This design was run with a modified .lib file in place of the original IHP SG13G2 PDK's. Gate delays, capacitances and power were changed (see the excerpt below), so these are not the results of the original IHP SG13G2. The PDK's .lef, .gds and wire RC files are unchanged.

--- src/rtl/stopwatch_pkg.sv ---
// Shared constants for the stopwatch display path: digit count, slot
// numbering, active-high 7-segment patterns (bit order g,f,e,d,c,b,a)
// and the decimal-point slot mask.
package stopwatch_pkg;

   localparam int NUM_DIGITS = 6;

   // Slot numbering, rightmost digit first
   localparam logic [2:0] SLOT_10MS  = 3'd0;
   localparam logic [2:0] SLOT_100MS = 3'd1;
   localparam logic [2:0] SLOT_1SEC  = 3'd2;
   localparam logic [2:0] SLOT_10SEC = 3'd3;
   localparam logic [2:0] SLOT_1MIN  = 3'd4;
   localparam logic [2:0] SLOT_10MIN = 3'd5;

   // Active-high segment patterns, {g,f,e,d,c,b,a}
   localparam logic [6:0] SEG_0    = 7'b0111111;
   localparam logic [6:0] SEG_1    = 7'b0000110;
   localparam logic [6:0] SEG_2    = 7'b1011011;
   localparam logic [6:0] SEG_3    = 7'b1001111;
   localparam logic [6:0] SEG_4    = 7'b1100110;
   localparam logic [6:0] SEG_5    = 7'b1101101;
   localparam logic [6:0] SEG_6    = 7'b1111101;
   localparam logic [6:0] SEG_7    = 7'b0000111;
   localparam logic [6:0] SEG_8    = 7'b1111111;
   localparam logic [6:0] SEG_9    = 7'b1101111;
   localparam logic [6:0] SEG_DASH = 7'b1000000;
   localparam logic [6:0] SEG_OFF  = 7'b0000000;

   // Decimal point after minutes (slot 4) and seconds (slot 2): "MM.SS.cc"
   localparam logic [NUM_DIGITS-1:0] DP_SLOT_MASK = 6'b010100;

   // One-hot slot select; unreachable slot codes 6/7 select nothing
   function automatic logic [NUM_DIGITS-1:0] slot_onehot(input logic [2:0] slot);
      logic [NUM_DIGITS-1:0] oh;
      oh = '0;
      for (int i = 0; i < NUM_DIGITS; i++) begin
         if (slot == 3'(i)) oh[i] = 1'b1;
      end
      return oh;
   endfunction

endpackage

--- src/rtl/seg7_decode.sv ---
// BCD to 7-segment decoder, purely combinational, active-high output.
// Codes 10..15 are not valid BCD and show a dash so a corrupted digit is
// visible on the display instead of a misleading numeral.
module seg7_decode
   import stopwatch_pkg::*;
(
   input  logic [3:0] bcd_i,
   output logic [6:0] seg_o
);

   // Pattern lookup
   always_comb begin
      seg_o = SEG_DASH;
      case (bcd_i)
         4'd0:    seg_o = SEG_0;
         4'd1:    seg_o = SEG_1;
         4'd2:    seg_o = SEG_2;
         4'd3:    seg_o = SEG_3;
         4'd4:    seg_o = SEG_4;
         4'd5:    seg_o = SEG_5;
         4'd6:    seg_o = SEG_6;
         4'd7:    seg_o = SEG_7;
         4'd8:    seg_o = SEG_8;
         4'd9:    seg_o = SEG_9;
         default: seg_o = SEG_DASH;
      endcase
   end

endmodule

--- src/rtl/stopwatch_display.sv ---
// Six-digit multiplexed 7-segment driver for the stopwatch BCD digits.
// The digits are captured into a snapshot at each frame boundary (unless
// hold is set), so one scan frame never mixes old and new time values.
// seg/dp/an are registered: they follow the slot index with one cycle of
// latency and are glitch-free at the pins.
// Optional build macro STOPWATCH_DISPLAY_LZB_EN enables leading-zero
// blanking of the 10min, 1min and 10sec digits.
// reset_n asserts asynchronously; its release is expected to come from a
// source already synchronous to clk.
module stopwatch_display
   import stopwatch_pkg::*;
#(
   parameter int TICK_DIV       = 100000,
   parameter bit SEG_ACTIVE_LOW = 1'b1
) (
   input  logic       clk,
   input  logic       reset_n,
   input  logic       enable,
   input  logic       hold,
   input  logic [3:0] timer10ms,
   input  logic [3:0] timer100ms,
   input  logic [3:0] timer1sec,
   input  logic [3:0] timer10sec,
   input  logic [3:0] timer1min,
   input  logic [3:0] timer10min,
   output logic [6:0] seg,
   output logic       dp,
   output logic [5:0] an,
   output logic       frame_done
);

   localparam int              PW        = (TICK_DIV > 1) ? $clog2(TICK_DIV) : 1;
   localparam logic [PW-1:0]   TICK_LAST = PW'(TICK_DIV - 1);

   // XOR masks that turn internal active-high values into pin polarity
   localparam logic [6:0]            SEG_POL = SEG_ACTIVE_LOW ? 7'h7F : 7'h00;
   localparam logic                  DP_POL  = SEG_ACTIVE_LOW;
   localparam logic [NUM_DIGITS-1:0] AN_POL  = SEG_ACTIVE_LOW ? 6'h3F : 6'h00;

   logic [PW-1:0]                 pre_q, pre_d;
   logic [2:0]                    idx_q, idx_d;
   logic [NUM_DIGITS-1:0][3:0]    snap_q, snap_d;
   logic [6:0]                    seg_q, seg_d;
   logic                          dp_q, dp_d;
   logic [NUM_DIGITS-1:0]         an_q, an_d;

   logic                          tick;
   logic                          frame;
   logic [3:0]                    digit;
   logic [6:0]                    dec_seg;
   logic                          blank;
   logic [NUM_DIGITS-1:0]         slot_oh;

   // Prescaler, slot index and snapshot next-state
   always_comb begin
      tick   = (pre_q == TICK_LAST);
      frame  = tick && (idx_q == SLOT_10MIN);
      pre_d  = tick ? '0 : pre_q + 1'b1;
      idx_d  = idx_q;
      if (tick) begin
         // 5 wraps to 0; the unreachable codes 6 and 7 recover the same way
         idx_d = (idx_q >= SLOT_10MIN) ? SLOT_10MS : idx_q + 3'd1;
      end
      snap_d = snap_q;
      if (frame && !hold) begin
         snap_d = {timer10min, timer1min, timer10sec, timer1sec, timer100ms, timer10ms};
      end
   end

   // Counter and snapshot registers
   always_ff @(posedge clk or negedge reset_n) begin
      if (!reset_n) begin
         pre_q  <= '0;
         idx_q  <= SLOT_10MS;
         snap_q <= '0;
      end else begin
         pre_q  <= pre_d;
         idx_q  <= idx_d;
         snap_q <= snap_d;
      end
   end

   // Select the snapshot digit for the current slot
   always_comb begin
      digit = 4'd0;
      case (idx_q)
         SLOT_10MS:  digit = snap_q[0];
         SLOT_100MS: digit = snap_q[1];
         SLOT_1SEC:  digit = snap_q[2];
         SLOT_10SEC: digit = snap_q[3];
         SLOT_1MIN:  digit = snap_q[4];
         SLOT_10MIN: digit = snap_q[5];
         default:    digit = 4'd0;
      endcase
   end

   seg7_decode u_decode (
      .bcd_i (digit),
      .seg_o (dec_seg)
   );

   // Leading-zero blanking: a leading digit blanks only if every digit to its left is zero
   always_comb begin
      blank = 1'b0;
`ifdef STOPWATCH_DISPLAY_LZB_EN
      case (idx_q)
         SLOT_10MIN: blank = (snap_q[5] == 4'd0);
         SLOT_1MIN:  blank = (snap_q[5] == 4'd0) && (snap_q[4] == 4'd0);
         SLOT_10SEC: blank = (snap_q[5] == 4'd0) && (snap_q[4] == 4'd0) && (snap_q[3] == 4'd0);
         default:    blank = 1'b0;
      endcase
`endif
   end

   // Active-high output values, then polarity applied just before the register
   always_comb begin
      slot_oh = slot_onehot(idx_q);
      an_d    = AN_POL;
      seg_d   = SEG_POL;
      dp_d    = DP_POL;
      if (enable) begin
         an_d  = slot_oh ^ AN_POL;
         seg_d = (blank ? SEG_OFF : dec_seg) ^ SEG_POL;
         dp_d  = (|(slot_oh & DP_SLOT_MASK)) ^ DP_POL;
      end
   end

   // Output register, reset to all-inactive
   always_ff @(posedge clk or negedge reset_n) begin
      if (!reset_n) begin
         an_q  <= AN_POL;
         seg_q <= SEG_POL;
         dp_q  <= DP_POL;
      end else begin
         an_q  <= an_d;
         seg_q <= seg_d;
         dp_q  <= dp_d;
      end
   end

   assign seg        = seg_q;
   assign dp         = dp_q;
   assign an         = an_q;
   assign frame_done = frame;

endmodule

--- config.mk ---
export PLATFORM = ihp-sg13g2
export DESIGN_NAME = stopwatch_display
export DESIGN_NICKNAME = d
export VERILOG_FILES = /design/src/rtl/stopwatch_pkg.sv /design/src/rtl/seg7_decode.sv /design/src/rtl/stopwatch_display.sv
export SDC_FILE = /design/constraint.sdc
export NUM_CORES = 1
export LEC_CHECK = 0
export BUFFER_PORTS_ARGS = -buffer_cell sg13g2_buf_2
export CAP_MARGIN = 30
export CORE_MARGIN = 20
export CORE_UTILIZATION = 45
export CTS_BUF_LIST = sg13g2_buf_8
export DETAILED_ROUTE_END_ITERATION = 6
export HOLD_SLACK_MARGIN = 0.15
export LIB_FILES = /design/modified/sg13g2_stdcell_typ_1p20V_25C.lib
export PLACE_DENSITY = 0.76
export SYNTH_ARGS = -nofsm -noshare
export SYNTH_HDL_FRONTEND = slang
export SYNTH_SLANG_ARGS = --single-unit
--- constraint.sdc ---
create_clock -name clk -period 2 [get_ports clk]
set_input_delay 0.2 -clock clk [delete_from_list [all_inputs] [get_ports clk]]
set_output_delay 0.2 -clock clk [all_outputs]
set_load 0.01 [all_outputs]
--- ihp-sg13g2_excerpts/config.mk ---
# Some lines of ihp-sg13g2/config.mk
# The design's config.mk overrides what is set with ?=.
export DONT_USE_CELLS += \
sg13g2_lgcp_1 \
sg13g2_sighold \
sg13g2_slgcp_1 \
sg13g2_dfrbp_2
export CORE_MARGIN ?= 17.5
export PLACE_DENSITY ?= 0.65
export MIN_ROUTING_LAYER    ?= Metal2
export MAX_ROUTING_LAYER    ?= Metal5
--- ihp-sg13g2_excerpts/tech.lef ---
# Some lines of ihp-sg13g2/lef/sg13g2_tech.lef
LAYER Metal1
  TYPE ROUTING ;
  DIRECTION HORIZONTAL ;
  PITCH 0.42 ;
  WIDTH 0.16 ;
END Metal1
LAYER Metal2
  TYPE ROUTING ;
  DIRECTION VERTICAL ;
  PITCH 0.48 ;
  WIDTH 0.20 ;
END Metal2
LAYER Metal3
  TYPE ROUTING ;
  DIRECTION HORIZONTAL ;
  PITCH 0.42 ;
  WIDTH 0.20 ;
END Metal3
LAYER Metal4
  TYPE ROUTING ;
  DIRECTION VERTICAL ;
  PITCH 0.48 ;
  WIDTH 0.20 ;
END Metal4
LAYER Metal5
  TYPE ROUTING ;
  DIRECTION HORIZONTAL ;
  PITCH 0.42 ;
  WIDTH 0.20 ;
END Metal5
# Some lines of ihp-sg13g2/lef/sg13g2_stdcell.lef
SITE CoreSite
  CLASS CORE ;
  SIZE 0.48 BY 3.78 ;
END CoreSite
--- ihp-sg13g2_excerpts/setRC.tcl ---
# Some lines of ihp-sg13g2/setRC.tcl
# kohm/um and pF/um, for estimates until the routed wires are extracted.
set_layer_rc -layer Metal2 -resistance 2.53519E-03 -capacitance 1.69121E-04
set_layer_rc -layer Metal3 -resistance 1.54329E-03 -capacitance 1.82832E-04
set_layer_rc -layer Metal4 -resistance 6.31424E-04 -capacitance 1.66454E-04
set_layer_rc -layer Metal5 -resistance 6.84051E-04 -capacitance 8.57431E-05
set_wire_rc -signal -resistance 2.07259E-03 -capacitance 1.73072E-04
set_wire_rc -clock -resistance 2.48603E-03 -capacitance 1.44812E-04
--- ihp-sg13g2_excerpts/modified/cells.lib ---
/* modified .lib (not the original values) */
/* Excerpt of the modified library that the flow read. Cells: for some kinds of gate, the type with
   the most total area after synthesis of the first run. It also covers part of the worst setup path
   after layout of the first run. Delay tables are given for some arcs of that path, cut to the rows
   and columns near its slews and loads. Of an arc's conditions, only those that set its delay on
   the path are kept. Further tables are examples, with their first few index points only. Other
   cells, attributes and tables are omitted. */
/* /design/modified/sg13g2_stdcell_typ_1p20V_25C.lib (modified) */
library (sg13g2_stdcell_typ_1p20V_25C) {
  delay_model : table_lookup;
  capacitive_load_unit (1,pf);
  leakage_power_unit : "1pW";
  time_unit : "1ns";
  voltage_unit : "1V";
  nom_voltage : 1.2;
  power_lut_template (POWER_7x7ds1) {
    variable_1 : input_transition_time;
    variable_2 : total_output_net_capacitance;
  }
  lu_table_template (TIMING_DELAY_7x7ds1) {
    variable_1 : input_net_transition;
    variable_2 : total_output_net_capacitance;
  }
  power_lut_template (passive_POWER_7x1ds1) {
    variable_1 : input_transition_time;
  }
  cell (sg13g2_a21oi_1) {
    area : 9.072;
    cell_leakage_power : 195.756;
    pin (Y) {
      direction : "output";
      function : "!((A1*A2)+B1)";
      max_capacitance : 0.3;
      timing () {
        related_pin : "A1";
        timing_sense : negative_unate;
        timing_type : combinational;
        cell_rise (TIMING_DELAY_7x7ds1) {
          index_1 ("0.0186, 0.0966");
          index_2 ("0.001, 0.0234");
          values ( \
            "0.0647361, 0.24661", \
            "0.100254, 0.291404" \
          );
        }
      }
    }
    pin (A1) {
      direction : "input";
      capacitance : 0.00310434;
    }
    pin (A2) {
      direction : "input";
      capacitance : 0.00314097;
    }
    pin (B1) {
      direction : "input";
      capacitance : 0.00296464;
    }
  }
  cell (sg13g2_and2_1) {
    area : 9.072;
    cell_leakage_power : 161.004;
    pin (X) {
      direction : "output";
      function : "(A*B)";
      max_capacitance : 0.3;
      timing () {
        related_pin : "A";
        timing_sense : positive_unate;
        timing_type : combinational;
        cell_rise (TIMING_DELAY_7x7ds1) {
          index_1 ("0.0186, 0.0966, 0.174");
          index_2 ("0.001, 0.0234, 0.039");
          values ( \
            "0.0749162, 0.152643, 0.202027", \
            "0.111291, 0.190117, 0.239415", \
            "0.13516, 0.21492, 0.264474" \
          );
        }
      }
    }
    pin (A) {
      direction : "input";
      capacitance : 0.00340703;
    }
    pin (B) {
      direction : "input";
      capacitance : 0.0033984;
    }
  }
  cell (sg13g2_buf_1) {
    area : 7.2576;
    pin (X) {
      direction : "output";
      function : "A";
      max_capacitance : 0.3;
      timing () {
        related_pin : "A";
        timing_sense : positive_unate;
        timing_type : combinational;
        cell_fall (TIMING_DELAY_7x7ds1) {
          index_1 ("0.0966, 0.174, 0.3294");
          index_2 ("0.039, 0.0648");
          values ( \
            "0.193023, 0.255632", \
            "0.216389, 0.279165", \
            "0.250212, 0.313058" \
          );
        }
      }
    }
    pin (A) {
      direction : "input";
      capacitance : 0.00314611;
    }
  }
  cell (sg13g2_buf_2) {
    area : 9.072;
    cell_leakage_power : 359.459;
    pin (X) {
      direction : "output";
      function : "A";
      max_capacitance : 0.6;
    }
    pin (A) {
      direction : "input";
      capacitance : 0.00364077;
    }
  }
  cell (sg13g2_dfrbpq_1) {
    area : 48.9888;
    cell_leakage_power : 949.56;
    pin (Q) {
      direction : "output";
      function : "IQ";
      max_capacitance : 0.3;
      timing () {
        related_pin : "CLK";
        timing_sense : non_unate;
        timing_type : rising_edge;
        cell_rise (TIMING_DELAY_7x7ds1) {
          index_1 ("0.0186, 0.0966");
          index_2 ("0.001, 0.0234, 0.039");
          values ( \
            "0.223526, 0.316825, 0.378767", \
            "0.277253, 0.371374, 0.433482" \
          );
        }
      }
    }
    pin (CLK) {
      direction : "input";
      capacitance : 0.0034621;
      internal_power () {
        rise_power (passive_POWER_7x1ds1) {
          index_1 ("0.0186, 0.0966");
          values ( \
            "0.00883744, 0.0085284" \
          );
        }
      }
    }
    pin (D) {
      direction : "input";
      capacitance : 0.00177452;
    }
    pin (RESET_B) {
      direction : "input";
      capacitance : 0.00635832;
    }
    ff (IQ,IQN) {
      clear : "RESET_B'";
      clocked_on : "CLK";
      next_state : "D";
    }
  }
  cell (sg13g2_inv_1) {
    area : 5.4432;
    cell_leakage_power : 86.9444;
    pin (Y) {
      direction : "output";
      function : "!(A)";
      max_capacitance : 0.3;
      timing () {
        related_pin : "A";
        timing_sense : negative_unate;
        timing_type : combinational;
        cell_rise (TIMING_DELAY_7x7ds1) {
          index_1 ("0.0186, 0.0966, 0.174");
          index_2 ("0.001, 0.0234");
          values ( \
            "0.0211816, 0.0874438", \
            "0.0410284, 0.1312", \
            "0.0509431, 0.165861" \
          );
        }
      }
    }
    pin (A) {
      direction : "input";
      capacitance : 0.0031542;
    }
  }
  cell (sg13g2_mux2_1) {
    area : 18.144;
    cell_leakage_power : 573.97;
    pin (X) {
      direction : "output";
      function : "(!S*A0)+(S*A1)";
      max_capacitance : 0.3;
      timing () {
        related_pin : "S";
        timing_sense : negative_unate;
        timing_type : combinational;
        when : "(A0 * !A1)";
        cell_rise (TIMING_DELAY_7x7ds1) {
          index_1 ("0.0966, 0.174, 0.3294");
          index_2 ("0.001, 0.0234");
          values ( \
            "0.163749, 0.24003", \
            "0.18653, 0.262782", \
            "0.218865, 0.295187" \
          );
        }
      }
      internal_power () {
        related_pin : "S";
        rise_power (POWER_7x7ds1) {
          index_1 ("0.0186, 0.0966");
          index_2 ("0.001, 0.0234, 0.039");
          values ( \
            "0.00934907, 0.00974109, 0.00976942", \
            "0.00925499, 0.00962713, 0.00968728" \
          );
        }
      }
    }
    pin (A0) {
      direction : "input";
      capacitance : 0.00283616;
    }
    pin (A1) {
      direction : "input";
      capacitance : 0.0029423;
    }
    pin (S) {
      direction : "input";
      capacitance : 0.00515132;
    }
  }
  cell (sg13g2_nand2_1) {
    area : 7.2576;
    cell_leakage_power : 194.177;
    pin (Y) {
      direction : "output";
      function : "!(A*B)";
      max_capacitance : 0.3;
      timing () {
        related_pin : "B";
        timing_sense : negative_unate;
        timing_type : combinational;
        cell_fall (TIMING_DELAY_7x7ds1) {
          index_1 ("0.0966, 0.174, 0.3294");
          index_2 ("0.001, 0.0234");
          values ( \
            "0.0567097, 0.156807", \
            "0.0702726, 0.186541", \
            "0.0877164, 0.235207" \
          );
        }
      }
      internal_power () {
        related_pin : "B";
        rise_power (POWER_7x7ds1) {
          index_1 ("0.0186, 0.0966, 0.174");
          index_2 ("0.001, 0.0234");
          values ( \
            "0.00201406, 0.00216639", \
            "0.00185655, 0.00202584", \
            "0.00197667, 0.00196217" \
          );
        }
      }
    }
    pin (A) {
      direction : "input";
      capacitance : 0.00300137;
    }
    pin (B) {
      direction : "input";
      capacitance : 0.00309724;
    }
  }
  cell (sg13g2_nand4_1) {
    area : 10.8864;
    pin (Y) {
      direction : "output";
      function : "!(A*B*C*D)";
      max_capacitance : 0.3;
      timing () {
        related_pin : "D";
        timing_sense : negative_unate;
        timing_type : combinational;
        cell_fall (TIMING_DELAY_7x7ds1) {
          index_1 ("0.0186, 0.0966");
          index_2 ("0.001, 0.0234, 0.039");
          values ( \
            "0.0788085, 0.247845, 0.364267", \
            "0.103354, 0.275486, 0.39225" \
          );
        }
      }
    }
    pin (A) {
      direction : "input";
      capacitance : 0.00298587;
    }
    pin (B) {
      direction : "input";
      capacitance : 0.00313075;
    }
    pin (C) {
      direction : "input";
      capacitance : 0.00315023;
    }
    pin (D) {
      direction : "input";
      capacitance : 0.00311931;
    }
  }
  cell (sg13g2_nor2_1) {
    area : 7.2576;
    cell_leakage_power : 180.773;
    pin (Y) {
      direction : "output";
      function : "!(A+B)";
      max_capacitance : 0.3;
    }
    pin (A) {
      direction : "input";
      capacitance : 0.00285824;
    }
    pin (B) {
      direction : "input";
      capacitance : 0.00274392;
    }
  }
  cell (sg13g2_nor2b_1) {
    area : 9.072;
    pin (Y) {
      direction : "output";
      function : "!(A+!B_N)";
      max_capacitance : 0.3;
      timing () {
        related_pin : "B_N";
        timing_sense : positive_unate;
        timing_type : combinational;
        cell_rise (TIMING_DELAY_7x7ds1) {
          index_1 ("0.0966, 0.174");
          index_2 ("0.001, 0.0234");
          values ( \
            "0.0843432, 0.189588", \
            "0.101591, 0.206981" \
          );
        }
      }
    }
    pin (A) {
      direction : "input";
      capacitance : 0.00274807;
    }
    pin (B_N) {
      direction : "input";
      capacitance : 0.00212997;
    }
  }
  cell (sg13g2_o21ai_1) {
    area : 9.072;
    cell_leakage_power : 254.546;
    pin (Y) {
      direction : "output";
      function : "!((A1+A2)*B1)";
      max_capacitance : 0.3;
      timing () {
        related_pin : "A1";
        timing_sense : negative_unate;
        timing_type : combinational;
        cell_rise (TIMING_DELAY_7x7ds1) {
          index_1 ("0.0186, 0.0966");
          index_2 ("0.001, 0.0234");
          values ( \
            "0.0741941, 0.248226", \
            "0.105837, 0.284196" \
          );
        }
      }
    }
    pin (A1) {
      direction : "input";
      capacitance : 0.00485503;
    }
    pin (A2) {
      direction : "input";
      capacitance : 0.00481046;
    }
    pin (B1) {
      direction : "input";
      capacitance : 0.00462187;
    }
  }
  cell (sg13g2_or2_1) {
    area : 9.072;
    cell_leakage_power : 259.663;
    pin (X) {
      direction : "output";
      function : "(A+B)";
      max_capacitance : 0.3;
      timing () {
        related_pin : "A";
        timing_sense : positive_unate;
        timing_type : combinational;
        cell_rise (TIMING_DELAY_7x7ds1) {
          index_1 ("0.0186, 0.0966");
          index_2 ("0.001, 0.0234");
          values ( \
            "0.0546757, 0.118671", \
            "0.0907245, 0.155227" \
          );
        }
      }
    }
    pin (A) {
      direction : "input";
      capacitance : 0.00271563;
    }
    pin (B) {
      direction : "input";
      capacitance : 0.00252683;
    }
  }
  cell (sg13g2_xnor2_1) {
    area : 14.5152;
    cell_leakage_power : 428.487;
    pin (Y) {
      direction : "output";
      function : "!(A^B)";
      max_capacitance : 0.3;
      timing () {
        related_pin : "A";
        timing_sense : non_unate;
        timing_type : combinational;
        cell_rise (TIMING_DELAY_7x7ds1) {
          index_1 ("0.0186, 0.0966, 0.174");
          index_2 ("0.001, 0.0234, 0.039");
          values ( \
            "0.0538521, 0.184551, 0.273584", \
            "0.0811184, 0.216397, 0.30579", \
            "0.0980567, 0.243903, 0.334069" \
          );
        }
      }
    }
    pin (A) {
      direction : "input";
      capacitance : 0.00787051;
    }
    pin (B) {
      direction : "input";
      capacitance : 0.00712363;
    }
  }
}
Results with the modified .lib:
=== Cells and area after synthesis of the first run, for the excerpt's cell types ===
{| class="wikitable"
|+ Instances and area
! cell !! number !! total area (µm²)
|-
| dfrbpq_1 || 58 || 2,841.4
|-
| mux2_1 || 29 || 526.2
|-
| nand2_1 || 23 || 166.9
|-
| xnor2_1 || 10 || 145.2
|-
| inv_1 || 22 || 119.8
|-
| nor2_1 || 14 || 101.6
|-
| nor2b_1 || 10 || 90.7
|-
| a21oi_1 || 9 || 81.6
|-
| o21ai_1 || 9 || 81.6
|-
| and2_1 || 7 || 63.5
|-
| buf_2 || 6 || 54.4
|-
| buf_1 || 6 || 43.5
|-
| nand4_1 || 2 || 21.8
|-
| or2_1 || 2 || 18.1
|-
| other types (14) || 46 || 560.5
|-
| total || 253 || 4,916.9
|}

=== Slew, load and delay along the final worst setup path of the first run ===
Loads are pin plus wire capacitance. Wire resistance can move a delay away from a plain table lookup.

* Path type: register to register
* Launch clock arrival: 0.2810 ns

{| class="wikitable"
|+ Arcs
! cell !! pins !! edges !! input wire delay (ns) !! input slew (ns) !! output load (pF) !! cell delay (ns)
|-
| dfrbpq_1 || CLK to Q || rise to rise || 0.0000 || 0.0330 || 0.0326 || 0.3631
|-
| buf_1 || A to X || rise to rise || 0.0007 || 0.1967 || 0.0235 || 0.1914
|-
| nor2b_1 || B_N to Y || rise to rise || 0.0003 || 0.1123 || 0.0207 || 0.1802
|-
| nand2_1 || B to Y || rise to fall || 0.0002 || 0.1509 || 0.0094 || 0.1080
|-
| nor2_1 || B to Y || fall to rise || 0.0001 || 0.0732 || 0.0036 || 0.0542
|-
| nand4_1 || D to Y || rise to fall || 0.0000 || 0.0457 || 0.0042 || 0.1113
|-
| buf_1 || A to X || fall to fall || 0.0000 || 0.0990 || 0.0522 || 0.2250
|-
| buf_1 || A to X || fall to fall || 0.0013 || 0.1810 || 0.0410 || 0.2226
|-
| mux2_1 || S to X || fall to rise || 0.0002 || 0.1446 || 0.0069 || 0.1978
|}

* Data arrival time: 1.9373 ns
* Data required time: 2.1045 ns
* Slack: 0.1672 ns

Results with the modified .lib:
==> qor.csv, run 1 <==
stage,metric,value,unit
outcome,status,"finished, violations left",
outcome,failing checks,max-fanout violations,
yosys,Yosys reg bits,58,
yosys,post-synthesis net count,281,
setup_path,Critical Path End Type,flip-flop,
setup_path,critical-path cell list,"buf_1, nor2b_1, nand2_1, nor2_1, nand4_1, buf_1, buf_1, mux2_1",
floorplan,Rows,26,
final_layout,combined area of the multi-input logic cells,1834,µm²
yosys,Syn Std Cell Area,4917,µm²
setup_path,worst-path fanout max,7,
timing,Slew @ Worst Pin,0.3761,ns
timing,min cycle time layout,1.833,ns
yosys,Synth cell types,28,
job,MaxCap Viol Count,0,
clocking,H-Tree Depth,4,
clocking,Root Buffer,buf_8,
floorplan,die height,144.5,µm
yosys,largest cells by area after synthesis,"dfrbpq_1, mux2_1, nand2_1",
pwr,power per standard cell area,410.1,nW/µm²
detailed_routing,Via density,5.754,
final_layout,final layout net count,381,
clocking,worst-case clock buffer depth,2,
global_route,Total GRT Usage,0.05855,
final_layout,P&R area growth vs syn,26.01,%
floorplan,CORE AREA,10240,µm²
timing,setup TNS,0,ns
yosys,syn avg cell area,19.43,µm²
final_layout,register area,2843,µm²
timing,final worst path period share,0.9164,
detailed_routing,1st-pass router iterations,4,
global_route,initial antenna violation count,0,
setup_path,critical path class,flip-flop to flip-flop,
detailed_routing,Vias,2054,
clocking,Skew-Pair Late Insertion Delay,0.28,ns
yosys,Synth Flop Type,dfrbpq_1,
detailed_routing,DRC viols,0,
timing,FMAX,0.5456,GHz
global_route,first-pass GRT wire length,13.49,mm
clocking,Sink Count,58,
yosys,Yosys top cell by area,dfrbpq_1,
timing,"Slew Viols, Final",0,
timing,Final Setup Violations,0,
setup_path,most used cell along the critical path,buf_1,
clocking,clock transition at the registers of the reported paths,0.03,ns
yosys,most common cell in the netlist,dfrbpq_1,
final_layout,Fillers,517,
setup_path,CP bufs+invs,3,
global_route,vias in the first global route,2124,
yosys,post-synth top area share,0.5779,
yosys,"Seq/Total Area, Yosys",0.5779,
clocking,postcts setup bufs,0,
final_layout,Antenna Diode Count,0,
timing,Final Hold Fails,0,
floorplan,Initial Utilization,0.4803,
detailed_routing,WL final,8.383,mm
floorplan,I/O pin count,43,
final_layout,share of layout cells above drive strength 1,0.1821,
pwr,static leakage,527.0,nW
clocking,CTS tree,built,
setup_path,Critical Path Start Type,flip-flop,
setup_path,arrival time of the worst setup path,1.94,ns
setup_path,CP max stage cell,dfrbpq_1,
timing,Slew HR,0.8500,
floorplan,die area,20890,µm²
timing,RSZ-0062 raised after global routing,false,
placement,gpl congestion,0.5063,
global_route,grt total ovfl,0,
floorplan,chip width,144.5,µm
timing,clock skew,0.008249,ns
final_layout,final instance area,6196,µm²
setup_path,Top delay family on crit path,buffers and inverters,
global_route,largest net degree at the start of global routing,17,
detailed_routing,ANT nets after route,0,
placement,DP HPWL,5.894,mm
placement,DP Area,5396,µm²
setup_path,CP required,2.10,ns
clocking,Num CTS Buffers,17,
yosys,Post-Synthesis Cells,253,
yosys,Synth top cells by count,"dfrbpq_1, mux2_1, nand2_1",
detailed_routing,drt wl/cell,23.48,µm
floorplan,Well-Tap Cells,0,
detailed_routing,Initial DRC Count,137,
pwr,VDD IR-drop max,3.496,mV
placement,port bufs,42,
timing,max-fanout violation count,1,
setup_path,CP max stage delay,0.36,ns
yosys,Ys Warns,1,
worst_hold_path,Hold Crit Class,primary input to flip-flop,
==> worst register-to-register path, stage delays in order, from the launching register on <==
cell,delay (ns)
dfrbpq_1,0.36
buf_1,0.19
nor2b_1,0.18
nand2_1,0.11
nor2_1,0.05
nand4_1,0.11
buf_1,0.22
buf_1,0.22
mux2_1,0.20
==> cell type report <==
class,instances,area share
flip-flops and latches,58,0.4589
multi-input cells,160,0.2960
repair buffers,94,0.1555
clock buffers,17,0.06471
inverters,22,0.01962
clock inverters,6,0.005271
==> cells by family after synthesis <==
group / synth area share
flip-flops: 0.5779
buffers and inverters: 0.04908
AND/OR/NAND/NOR: 0.1602
XOR/XNOR: 0.04428
AO/OA/AOI/OAI: 0.05385
multiplexers: 0.1148
==> layer usage <==
layer	GRT usage	share of wire	wire length, µm	vias to the layer above
Metal5	0	0	0	-
Metal4	0	0.031	258	0
Metal3	0.08772	0.41	3438	52
Metal2	0.1548	0.56	4686	909
Metal1	-	-	-	1093
==> power breakdown <==
part / internal (W) / switching, W / total, W
sequential: 0.00125 / 0.00000103 / 0.00125
clock: 0.000791 / 0.000406 / 0.00120
combinational: 0.0000578 / 0.0000362 / 0.0000941
total: 0.00210 / 0.000443 / 0.00254
==> metrics by stage <==
step / instances / utilization / hold WS (ns) / worst slack, ns / power (W)
global placement: 312 / 0.5271 / 0.3816 / 0.2054 / 0.001322
finish: 357 / 0.6053 / 0.1675 / 0.1672 / 0.002541
detailed placement: 312 / 0.5271 / 0.3935 / 0.1504 / 0.001323
floorplan: 253 / - / 0.2908 / 0.3463 / 0.001271
global route: 357 / 0.6053 / 0.1565 / 0.03384 / 0.002611
CTS: 357 / 0.6046 / 0.1571 / 0.1329 / 0.002557
==> worst paths after layout <==
check	start	to	slack [ns]	cells past startpoint
setup reg to reg	idx_q[2]$_DFFE_PN0P_	snap_q[17]$_DFFE_PN0P_	0.17	8
setup / recovery	idx_q[2]$_DFFE_PN0P_	snap_q[17]$_DFFE_PN0P_	0.17	8
hold / removal	timer1min[3]	snap_q[19]$_DFFE_PN0P_	0.17	2
min in group asynchronous	reset_n	snap_q[8]$_DFFE_PN0P_	0.25	1
max in group asynchronous	reset_n	pre_q[4]$_DFF_PN0_	1.13	3
hold reg to reg	pre_q[3]$_DFF_PN0_	pre_q[3]$_DFF_PN0_	0.41	1
==> timing repair <==
action	CTS	global route
gates resized for setup	0	4
setup endpoints to repair	0	10
endpoints found under the hold margin	22	0
hold buffers	22	0
==> layout by cell type (no fill, tap or decap) <==
| cell | instances |
|---|---|
| a21o_1 | 2 |
| a21oi_1 | 9 |
| a221oi_1 | 3 |
| a22oi_1 | 3 |
| and2_1 | 7 |
| and2_2 | 1 |
| and3_1 | 3 |
| and4_1 | 3 |
| buf_1 | 27 |
| buf_2 | 45 |
| buf_8 | 17 |
| dfrbpq_1 | 57 |
| dfrbpq_2 | 1 |
| dlygate4sd3_1 | 22 |
| inv_1 | 27 |
| inv_2 | 1 |
| mux2_1 | 29 |
| mux4_1 | 1 |
| nand2_1 | 23 |
| nand2b_1 | 7 |
| nand3_1 | 8 |
| nand3b_1 | 3 |
| nand4_1 | 2 |
| nor2_1 | 14 |
| nor2b_1 | 10 |
| nor3_1 | 4 |
| nor4_1 | 2 |
| o21ai_1 | 9 |
| or2_1 | 2 |
| xnor2_1 | 10 |
| xor2_1 | 5 |
==> registers in the layout, summed over array words and instances (netlist names) <==
name	count
pre_q	17
seg	7
an	6
idx_q	3
dp	1
snap_q	24
No activity file was read; power rests on OpenSTA's default activity.
==> inputs of run 2 (changes only) <==
--- a/config.mk
+++ b/config.mk
@@ -13,7 +13,8 @@
 export DETAILED_ROUTE_END_ITERATION = 6
 export HOLD_SLACK_MARGIN = 0.15
 export LIB_FILES = /design/modified/sg13g2_stdcell_typ_1p20V_25C.lib
-export PLACE_DENSITY = 0.76
+export PLACE_DENSITY = 0.79
 export SYNTH_ARGS = -nofsm -noshare
 export SYNTH_HDL_FRONTEND = slang
+export SYNTH_HIERARCHICAL = 1
 export SYNTH_SLANG_ARGS = --single-unit
==> constraint.sdc (replaced) <==
create_clock -name clk -period 1.5 [get_ports clk]
set_input_delay 0.15 -clock clk [delete_from_list [all_inputs] [get_ports clk]]
set_output_delay 0.15 -clock clk [all_outputs]
set_load 0.01 [all_outputs]
Results with the modified .lib:
==> qor.csv, run 2 <==
stage,metric,value,unit
outcome,status,"finished, violations left",
outcome,failing checks,"max-fanout violations, negative setup slack",
yosys,main combinational cell family by area after synthesis,simple AND/OR/NAND/NOR gates,
detailed_routing,Initial DRC Count,115,
yosys,Ys Warns,4,
yosys,syn avg cell area,20.42,µm²
yosys,post-synthesis compound-gate area fraction,0.04773,
detailed_routing,ANT nets after route,0,
timing,clock skew,0.005083,ns
detailed_routing,wire length on Metal3,3.724,mm
setup_path,CP required,1.61,ns
yosys,post-synthesis net count,266,
yosys,most common cell in the netlist,dfrbpq_1,
pwr,VDD IR-drop max,3.511,mV
final_layout,fin util,0.6501,
clocking,Sink Count,58,
setup_path,Critical Path End Type,flip-flop,
final_layout,final layout net count,404,
final_layout,largest register by flop count,snap_q,
timing,RSZ-0062 raised after global routing,true,
timing,Final Setup Violations,30,
placement,DP Area,5514,µm²
final_layout,Antenna Diode Count,0,
clocking,clock transition at the registers of the reported paths,0.03,ns
setup_path,arrival time of the worst setup path,1.71,ns
global_route,largest net degree at the start of global routing,17,
setup_path,worst-path fanout max,7,
global_route,Total GRT Usage,0.05943,
floorplan,die height,143.9,µm
clocking,CTS tree,built,
final_layout,most frequent cells in the layout,"buf_2, dfrbpq_1, buf_1, inv_1",
setup_path,critical path class,flip-flop to flip-flop,
placement,gpl congestion,0.5012,
detailed_routing,Metal4 wire len,120,µm
timing,Slew HR,0.8863,
timing,Final WS setup,-0.09595,ns
floorplan,Rows,26,
floorplan,Initial Utilization,0.4770,
global_route,first-pass GRT wire length,13.32,mm
yosys,post-synth top area share,0.5846,
global_route,grt total ovfl,0,
detailed_routing,Vias,2093,
detailed_routing,DRC viols,0,
pwr,power per standard cell area,519.2,nW/µm²
floorplan,die area,20720,µm²
yosys,mux share of post-synthesis cell area,0.1213,
placement,pre-CTS setup slack,-0.1474,ns
clocking,Num CTS Buffers,17,
detailed_routing,1st-pass router iterations,4,
timing,"Slew Viols, Final",0,
final_layout,Fillers,486,
yosys,Synth cell types,30,
yosys,simple logic cell fraction of the synthesized area,0.1598,
detailed_routing,drt wl/cell,21.43,µm
detailed_routing,WL final,8.316,mm
yosys,"Seq/Total Area, Yosys",0.5846,
floorplan,CORE AREA,10190,µm²
placement,DP HPWL,5.822,mm
job,MaxCap Viol Count,0,
worst_hold_path,Hold Crit Class,primary input to async pin,
yosys,Post-Synthesis Cells,238,
detailed_routing,wl on Metal2,4.471,mm
floorplan,chip width,143.9,µm
final_layout,P&R area growth vs syn,36.28,%
pwr,static leakage,490.7,nW
floorplan,I/O pin count,43,
setup_path,Critical Path Start Type,flip-flop,
clocking,worst-case clock buffer depth,2,
clocking,Root Buffer,buf_8,
final_layout,Largest register FFs,24,
timing,Final Hold Fails,0,
floorplan,Well-Tap Cells,0,
timing,min cycle time layout,1.596,ns
yosys,Syn Std Cell Area,4861,µm²
yosys,Synth Flop Type,dfrbpq_1,
final_layout,"commonest non-fill, non-tap cell in the layout",buf_2,
timing,final worst path period share,1.064,
clocking,H-Tree Depth,4,
placement,port bufs,42,
yosys,largest cells by area after synthesis,"dfrbpq_1, mux2_1, xnor2_1",
yosys,XOR/XNOR share of the synthesized area,0.04778,
yosys,Synth top cells by count,"dfrbpq_1, mux2_1, inv_1",
yosys,Yosys top cell by area,dfrbpq_1,
detailed_routing,Via density,5.394,
timing,max-fanout violation count,1,
global_route,initial antenna violation count,0,
yosys,Yosys reg bits,58,
clocking,Skew-Pair Late Insertion Delay,0.28,ns
final_layout,final instance area,6624,µm²
final_layout,share of layout cells above drive strength 1,0.2732,
timing,FMAX,0.6266,GHz
global_route,vias in the first global route,2220,
timing,Slew @ Worst Pin,0.2852,ns
-- run 2: changes by cell type in the layout (fill, tap and decap cells not counted), moves of 6 or more --
| cell | previous run | this run |
|---|---|---|
| dfrbpq_2 | 1 | 8 |
| buf_1 | 27 | 37 |
| dfrbpq_1 | 57 | 50 |
| nand2_1 | 23 | 12 |
| buf_2 | 45 | 59 |
| inv_1 | 27 | 33 |
-- run 2: area by class of cell --
| class | instances | area [µm²] | area share |
|---|---|---|---|
| clock buffers | 17 | 401.0 | 0.06053 |
| multi-input cells | 154 | 1867 | 0.2818 |
| flip-flops and latches | 58 | 2856 | 0.4311 |
| clock inverters | 14 | 76.20 | 0.01150 |
| inverters | 19 | 103.4 | 0.01561 |
| repair buffers | 126 | 1321 | 0.1994 |
-- run 2: path summary, 6_finish.rpt --
path	from	to	slack, ns	cells after the start
min in group clk	hold	snap_q[2]$_DFFE_PN0P_	0.38	5
hold / removal	reset_n	pre_q[5]$_DFF_PN0_	0.20	1
hold reg to reg	pre_q[12]$_DFF_PN0_	pre_q[12]$_DFF_PN0_	0.41	1
setup / recovery	idx_q[0]$_DFFE_PN0P_	seg[3]$_DFF_PN1_	-0.1	7
setup reg to reg	idx_q[0]$_DFFE_PN0P_	seg[3]$_DFF_PN1_	-0.1	7
max in group asynchronous	reset_n	snap_q[3]$_DFFE_PN0P_	0.84	3
-- run 2: layer usage --
metal / track usage / part of all wire / vias up
Metal5: 0 / 0 / -
Metal4: 0 / 0.014 / 0
Metal3: 0.09503 / 0.45 / 28
Metal2: 0.1488 / 0.54 / 919
Metal1: - / - / 1146
-- run 2: cells by family (layout without fill, tap and decap cells) --
group | after synthesis | in the layout
and+or+nand+nor | 84 | 84
DFF | 58 | 58
muxes | 31 | 31
buffers and inverters | 26 | 176
AOI/OAI and AO/OA | 23 | 23
xor gates and xnor gates | 16 | 16
-- run 2: worst max-delay path, cell delays in order (launching register included) --
cell,delay (ns)
dfrbpq_2,0.34
mux2_1,0.21
a22oi_1,0.14
o21ai_1,0.20
nor2b_1,0.10
a22oi_1,0.16
and3_1,0.17
and2_1,0.10
-- run 2: metrics by stage --
stage | total power (W) | cells | hold slack, ns | TNS [ns]
after floorplan | 0.001695 | 238 | 0.2837 | -0.06644
after global placement | 0.001762 | 317 | 0.3819 | -0.6332
after detailed placement | 0.001763 | 317 | 0.3821 | -1.434
after CTS | 0.003457 | 383 | 0.1986 | -1.516
after global routing | 0.003541 | 388 | 0.1932 | -5.204
final | 0.003439 | 388 | 0.2018 | -1.909
-- run 2: report_power, final --
group	switching, W	internal, W
Sequential	0.00000132	0.00167
Clock	0.000565	0.00108
Combinational	0.0000470	0.0000817
Total	0.000613	0.00283
-- run 2: timing repair --
| item | in CTS | in global routing |
|---|---|---|
| endpoints found under the hold margin | 30 | 0 |
| hold buffers | 25 | 0 |
| setup buffers | 10 | 5 |
| pin swaps | 13 | 8 |
| gates resized for setup | 12 | 16 |
| setup endpoints to repair | 31 | 33 |
==> inputs of run 3 (changes only) <==
--- a/config.mk
+++ b/config.mk
@@ -14,6 +14,7 @@
 export HOLD_SLACK_MARGIN = 0.15
 export LIB_FILES = /design/modified/sg13g2_stdcell_typ_1p20V_25C.lib
 export PLACE_DENSITY = 0.79
+export SETUP_SLACK_MARGIN = 0.5
 export SYNTH_ARGS = -nofsm -noshare
 export SYNTH_HDL_FRONTEND = slang
 export SYNTH_HIERARCHICAL = 1
Results with the modified .lib:
==> qor.csv, run 3 (synthesis results as in run 2) <==
stage,metric,value,unit
outcome,status,"finished, violations left",
outcome,failing checks,"max-fanout violations, negative setup slack",
timing,"Slew Viols, Final",0,
floorplan,CORE AREA,10190,µm²
setup_path,arrival time of the worst setup path,1.78,ns
detailed_routing,WL final,10.07,mm
final_layout,Antenna Diode Count,0,
global_route,grt total ovfl,0,
detailed_routing,DRC viols,0,
setup_path,critical-path cell list,"mux2_1, a22oi_1, o21ai_1, nor2b_1, a22oi_1, and3_1, and2_1",
setup_path,Critical Path End Type,flip-flop,
final_layout,Largest register FFs,24,
global_route,initial antenna violation count,0,
final_layout,most frequent cells in the layout,"buf_2, buf_1, dfrbpq_1, inv_1, buf_8",
worst_hold_path,Hold Crit Class,primary input to flip-flop,
timing,FMAX,0.6010,GHz
pwr,Sw Share,0.1834,
floorplan,chip width,143.9,µm
pwr,sequential power share,0.482,
setup_path,CP max stage delay,0.35,ns
pwr,VDD IR-drop max,4.198,mV
floorplan,Well-Tap Cells,0,
detailed_routing,Via density,5.543,
final_layout,combined area of the multi-input logic cells,1961,µm²
timing,clock skew,0.006830,ns
clocking,H-Tree Depth,4,
final_layout,"commonest non-fill, non-tap cell in the layout",buf_2,
setup_path,Top delay family on crit path,compound AO/OA/AOI/OAI gates,
pwr,switching pwr,0.0006349,W
final_layout,Fillers,417,
floorplan,Rows,26,
detailed_routing,1st-pass router iterations,4,
clocking,Root Buffer,buf_8,
pwr,Pint,0.002827,W
final_layout,fin util,0.6978,
detailed_routing,Vias,2328,
timing,RSZ-0062 raised after global routing,true,
placement,DP HPWL,5.631,mm
final_layout,largest register by flop count,snap_q,
clocking,CTS tree,built,
clocking,Num CTS Buffers,17,
clocking,worst-case clock buffer depth,2,
floorplan,Initial Utilization,0.4770,
pwr,power per standard cell area,486.9,nW/µm²
floorplan,I/O pin count,43,
timing,max-fanout violation count,1,
final_layout,final layout net count,436,
final_layout,P&R area growth vs syn,46.29,%
final_layout,register area,2865,µm²
detailed_routing,Initial DRC Count,161,
global_route,vias in the first global route,2337,
setup_path,critical path class,flip-flop to flip-flop,
floorplan,die height,143.9,µm
setup_path,CP max stage cell,dfrbpq_2,
clocking,Sink Count,58,
global_route,largest net degree at the start of global routing,17,
setup_path,CP required,1.61,ns
placement,gpl congestion,0.4988,
placement,pre-CTS setup slack,-0.1584,ns
timing,Final Hold Fails,0,
pwr,clock power share,0.480,
timing,Hold WS,0.2275,ns
clocking,clock transition at the registers of the reported paths,0.03,ns
final_layout,share of layout cells above drive strength 1,0.3500,
timing,min cycle time layout,1.664,ns
timing,setup TNS,-0.9346,ns
setup_path,Critical Path Start Type,flip-flop,
timing,Final WS setup,-0.1638,ns
pwr,static leakage,473.7,nW
job,MaxCap Viol Count,0,
timing,Slew @ Worst Pin,0.3436,ns
detailed_routing,ANT nets after route,0,
placement,DP Area,5552,µm²
setup_path,most used cell along the critical path,a22oi_1,
placement,port bufs,42,
timing,Slew HR,0.8630,
clocking,Skew-Pair Late Insertion Delay,0.28,ns
setup_path,CP bufs+invs,0,
timing,Final Setup Violations,7,
global_route,first-pass GRT wire length,14.45,mm
timing,final worst path period share,1.109,
global_route,Total GRT Usage,0.06520,
pwr,Logic pwr share,0.038,
detailed_routing,drt wl/cell,23.98,µm
final_layout,final instance area,7111,µm²
setup_path,worst-path fanout max,7,
floorplan,die area,20720,µm²
run 3: power groups by stage:
| stage | registers [W] | clock network [W] | logic [W] |
|---|---|---|---|
| 6_report | 0.00167 | 0.00166 | 0.000130 |
| 5_1_grt | 0.00167 | 0.00176 | 0.000138 |
| 4_1_cts | 0.00167 | 0.00167 | 0.000130 |
| 3_5_place_dp | 0.00169 | 0 | 0.0000796 |
| 3_3_place_gp | 0.00169 | 0 | 0.0000782 |
| 2_1_floorplan | 0.00169 | 0 | 0.0000102 |
run 3: final cells by class:
cell class                 instances  area share
sequential                        58      0.4029
clock inverter                    14     0.01072
multi-input combinational        154      0.2758
inverter                          19     0.01454
timing repair buffer             158      0.2396
clock buffer                      17     0.05639
run 3: what timing repair did:
action / in CTS / in global routing
pin swaps: 27 / 21
hold buffers: 25 / 0
cloned: 0 / 0
endpoints found under the hold margin: 30 / 0
setup buffers: 34 / 15
endpoints found under the setup margin: 51 / 53
gates resized for setup: 38 / 24
run 3: path summary, 6_finish.rpt:
path | start | end | slack (ns) | depth (start not counted)
worst min-delay path | enable | seg[1]$_DFF_PN1_ | 0.23 | 3
min in group asynchronous | reset_n | snap_q[18]$_DFFE_PN0P_ | 0.32 | 2
worst max register to register | idx_q[0]$_DFFE_PN0P_ | seg[3]$_DFF_PN1_ | -0.16 | 7
worst max-delay path | idx_q[0]$_DFFE_PN0P_ | seg[3]$_DFF_PN1_ | -0.16 | 7
max in group asynchronous | reset_n | snap_q[1]$_DFFE_PN0P_ | 0.85 | 3
worst min register to register | snap_q[20]$_DFFE_PN0P_ | snap_q[20]$_DFFE_PN0P_ | 0.43 | 1
run 3: tightest hold or removal path: stages:
cell and delay, ns:
buf_2 0.07, buf_1 0.13, and2_1 0.11
run 3: routing by layer:
metal   up-vias  global-route usage  wire (µm)
Metal5        -                   0          0
Metal4        0            0.001370        429
Metal2     1045              0.1710       5520
Metal3       77             0.09730       4120
Metal1     1206                   -          -
run 3: per-stage QoR:
stage / total power (W) / cells
2_1_floorplan: 0.001697 / 238
3_3_place_gp: 0.001764 / 315
3_5_place_dp: 0.001765 / 315
4_1_cts: 0.003469 / 405
5_1_grt: 0.003565 / 420
6_report: 0.003463 / 420
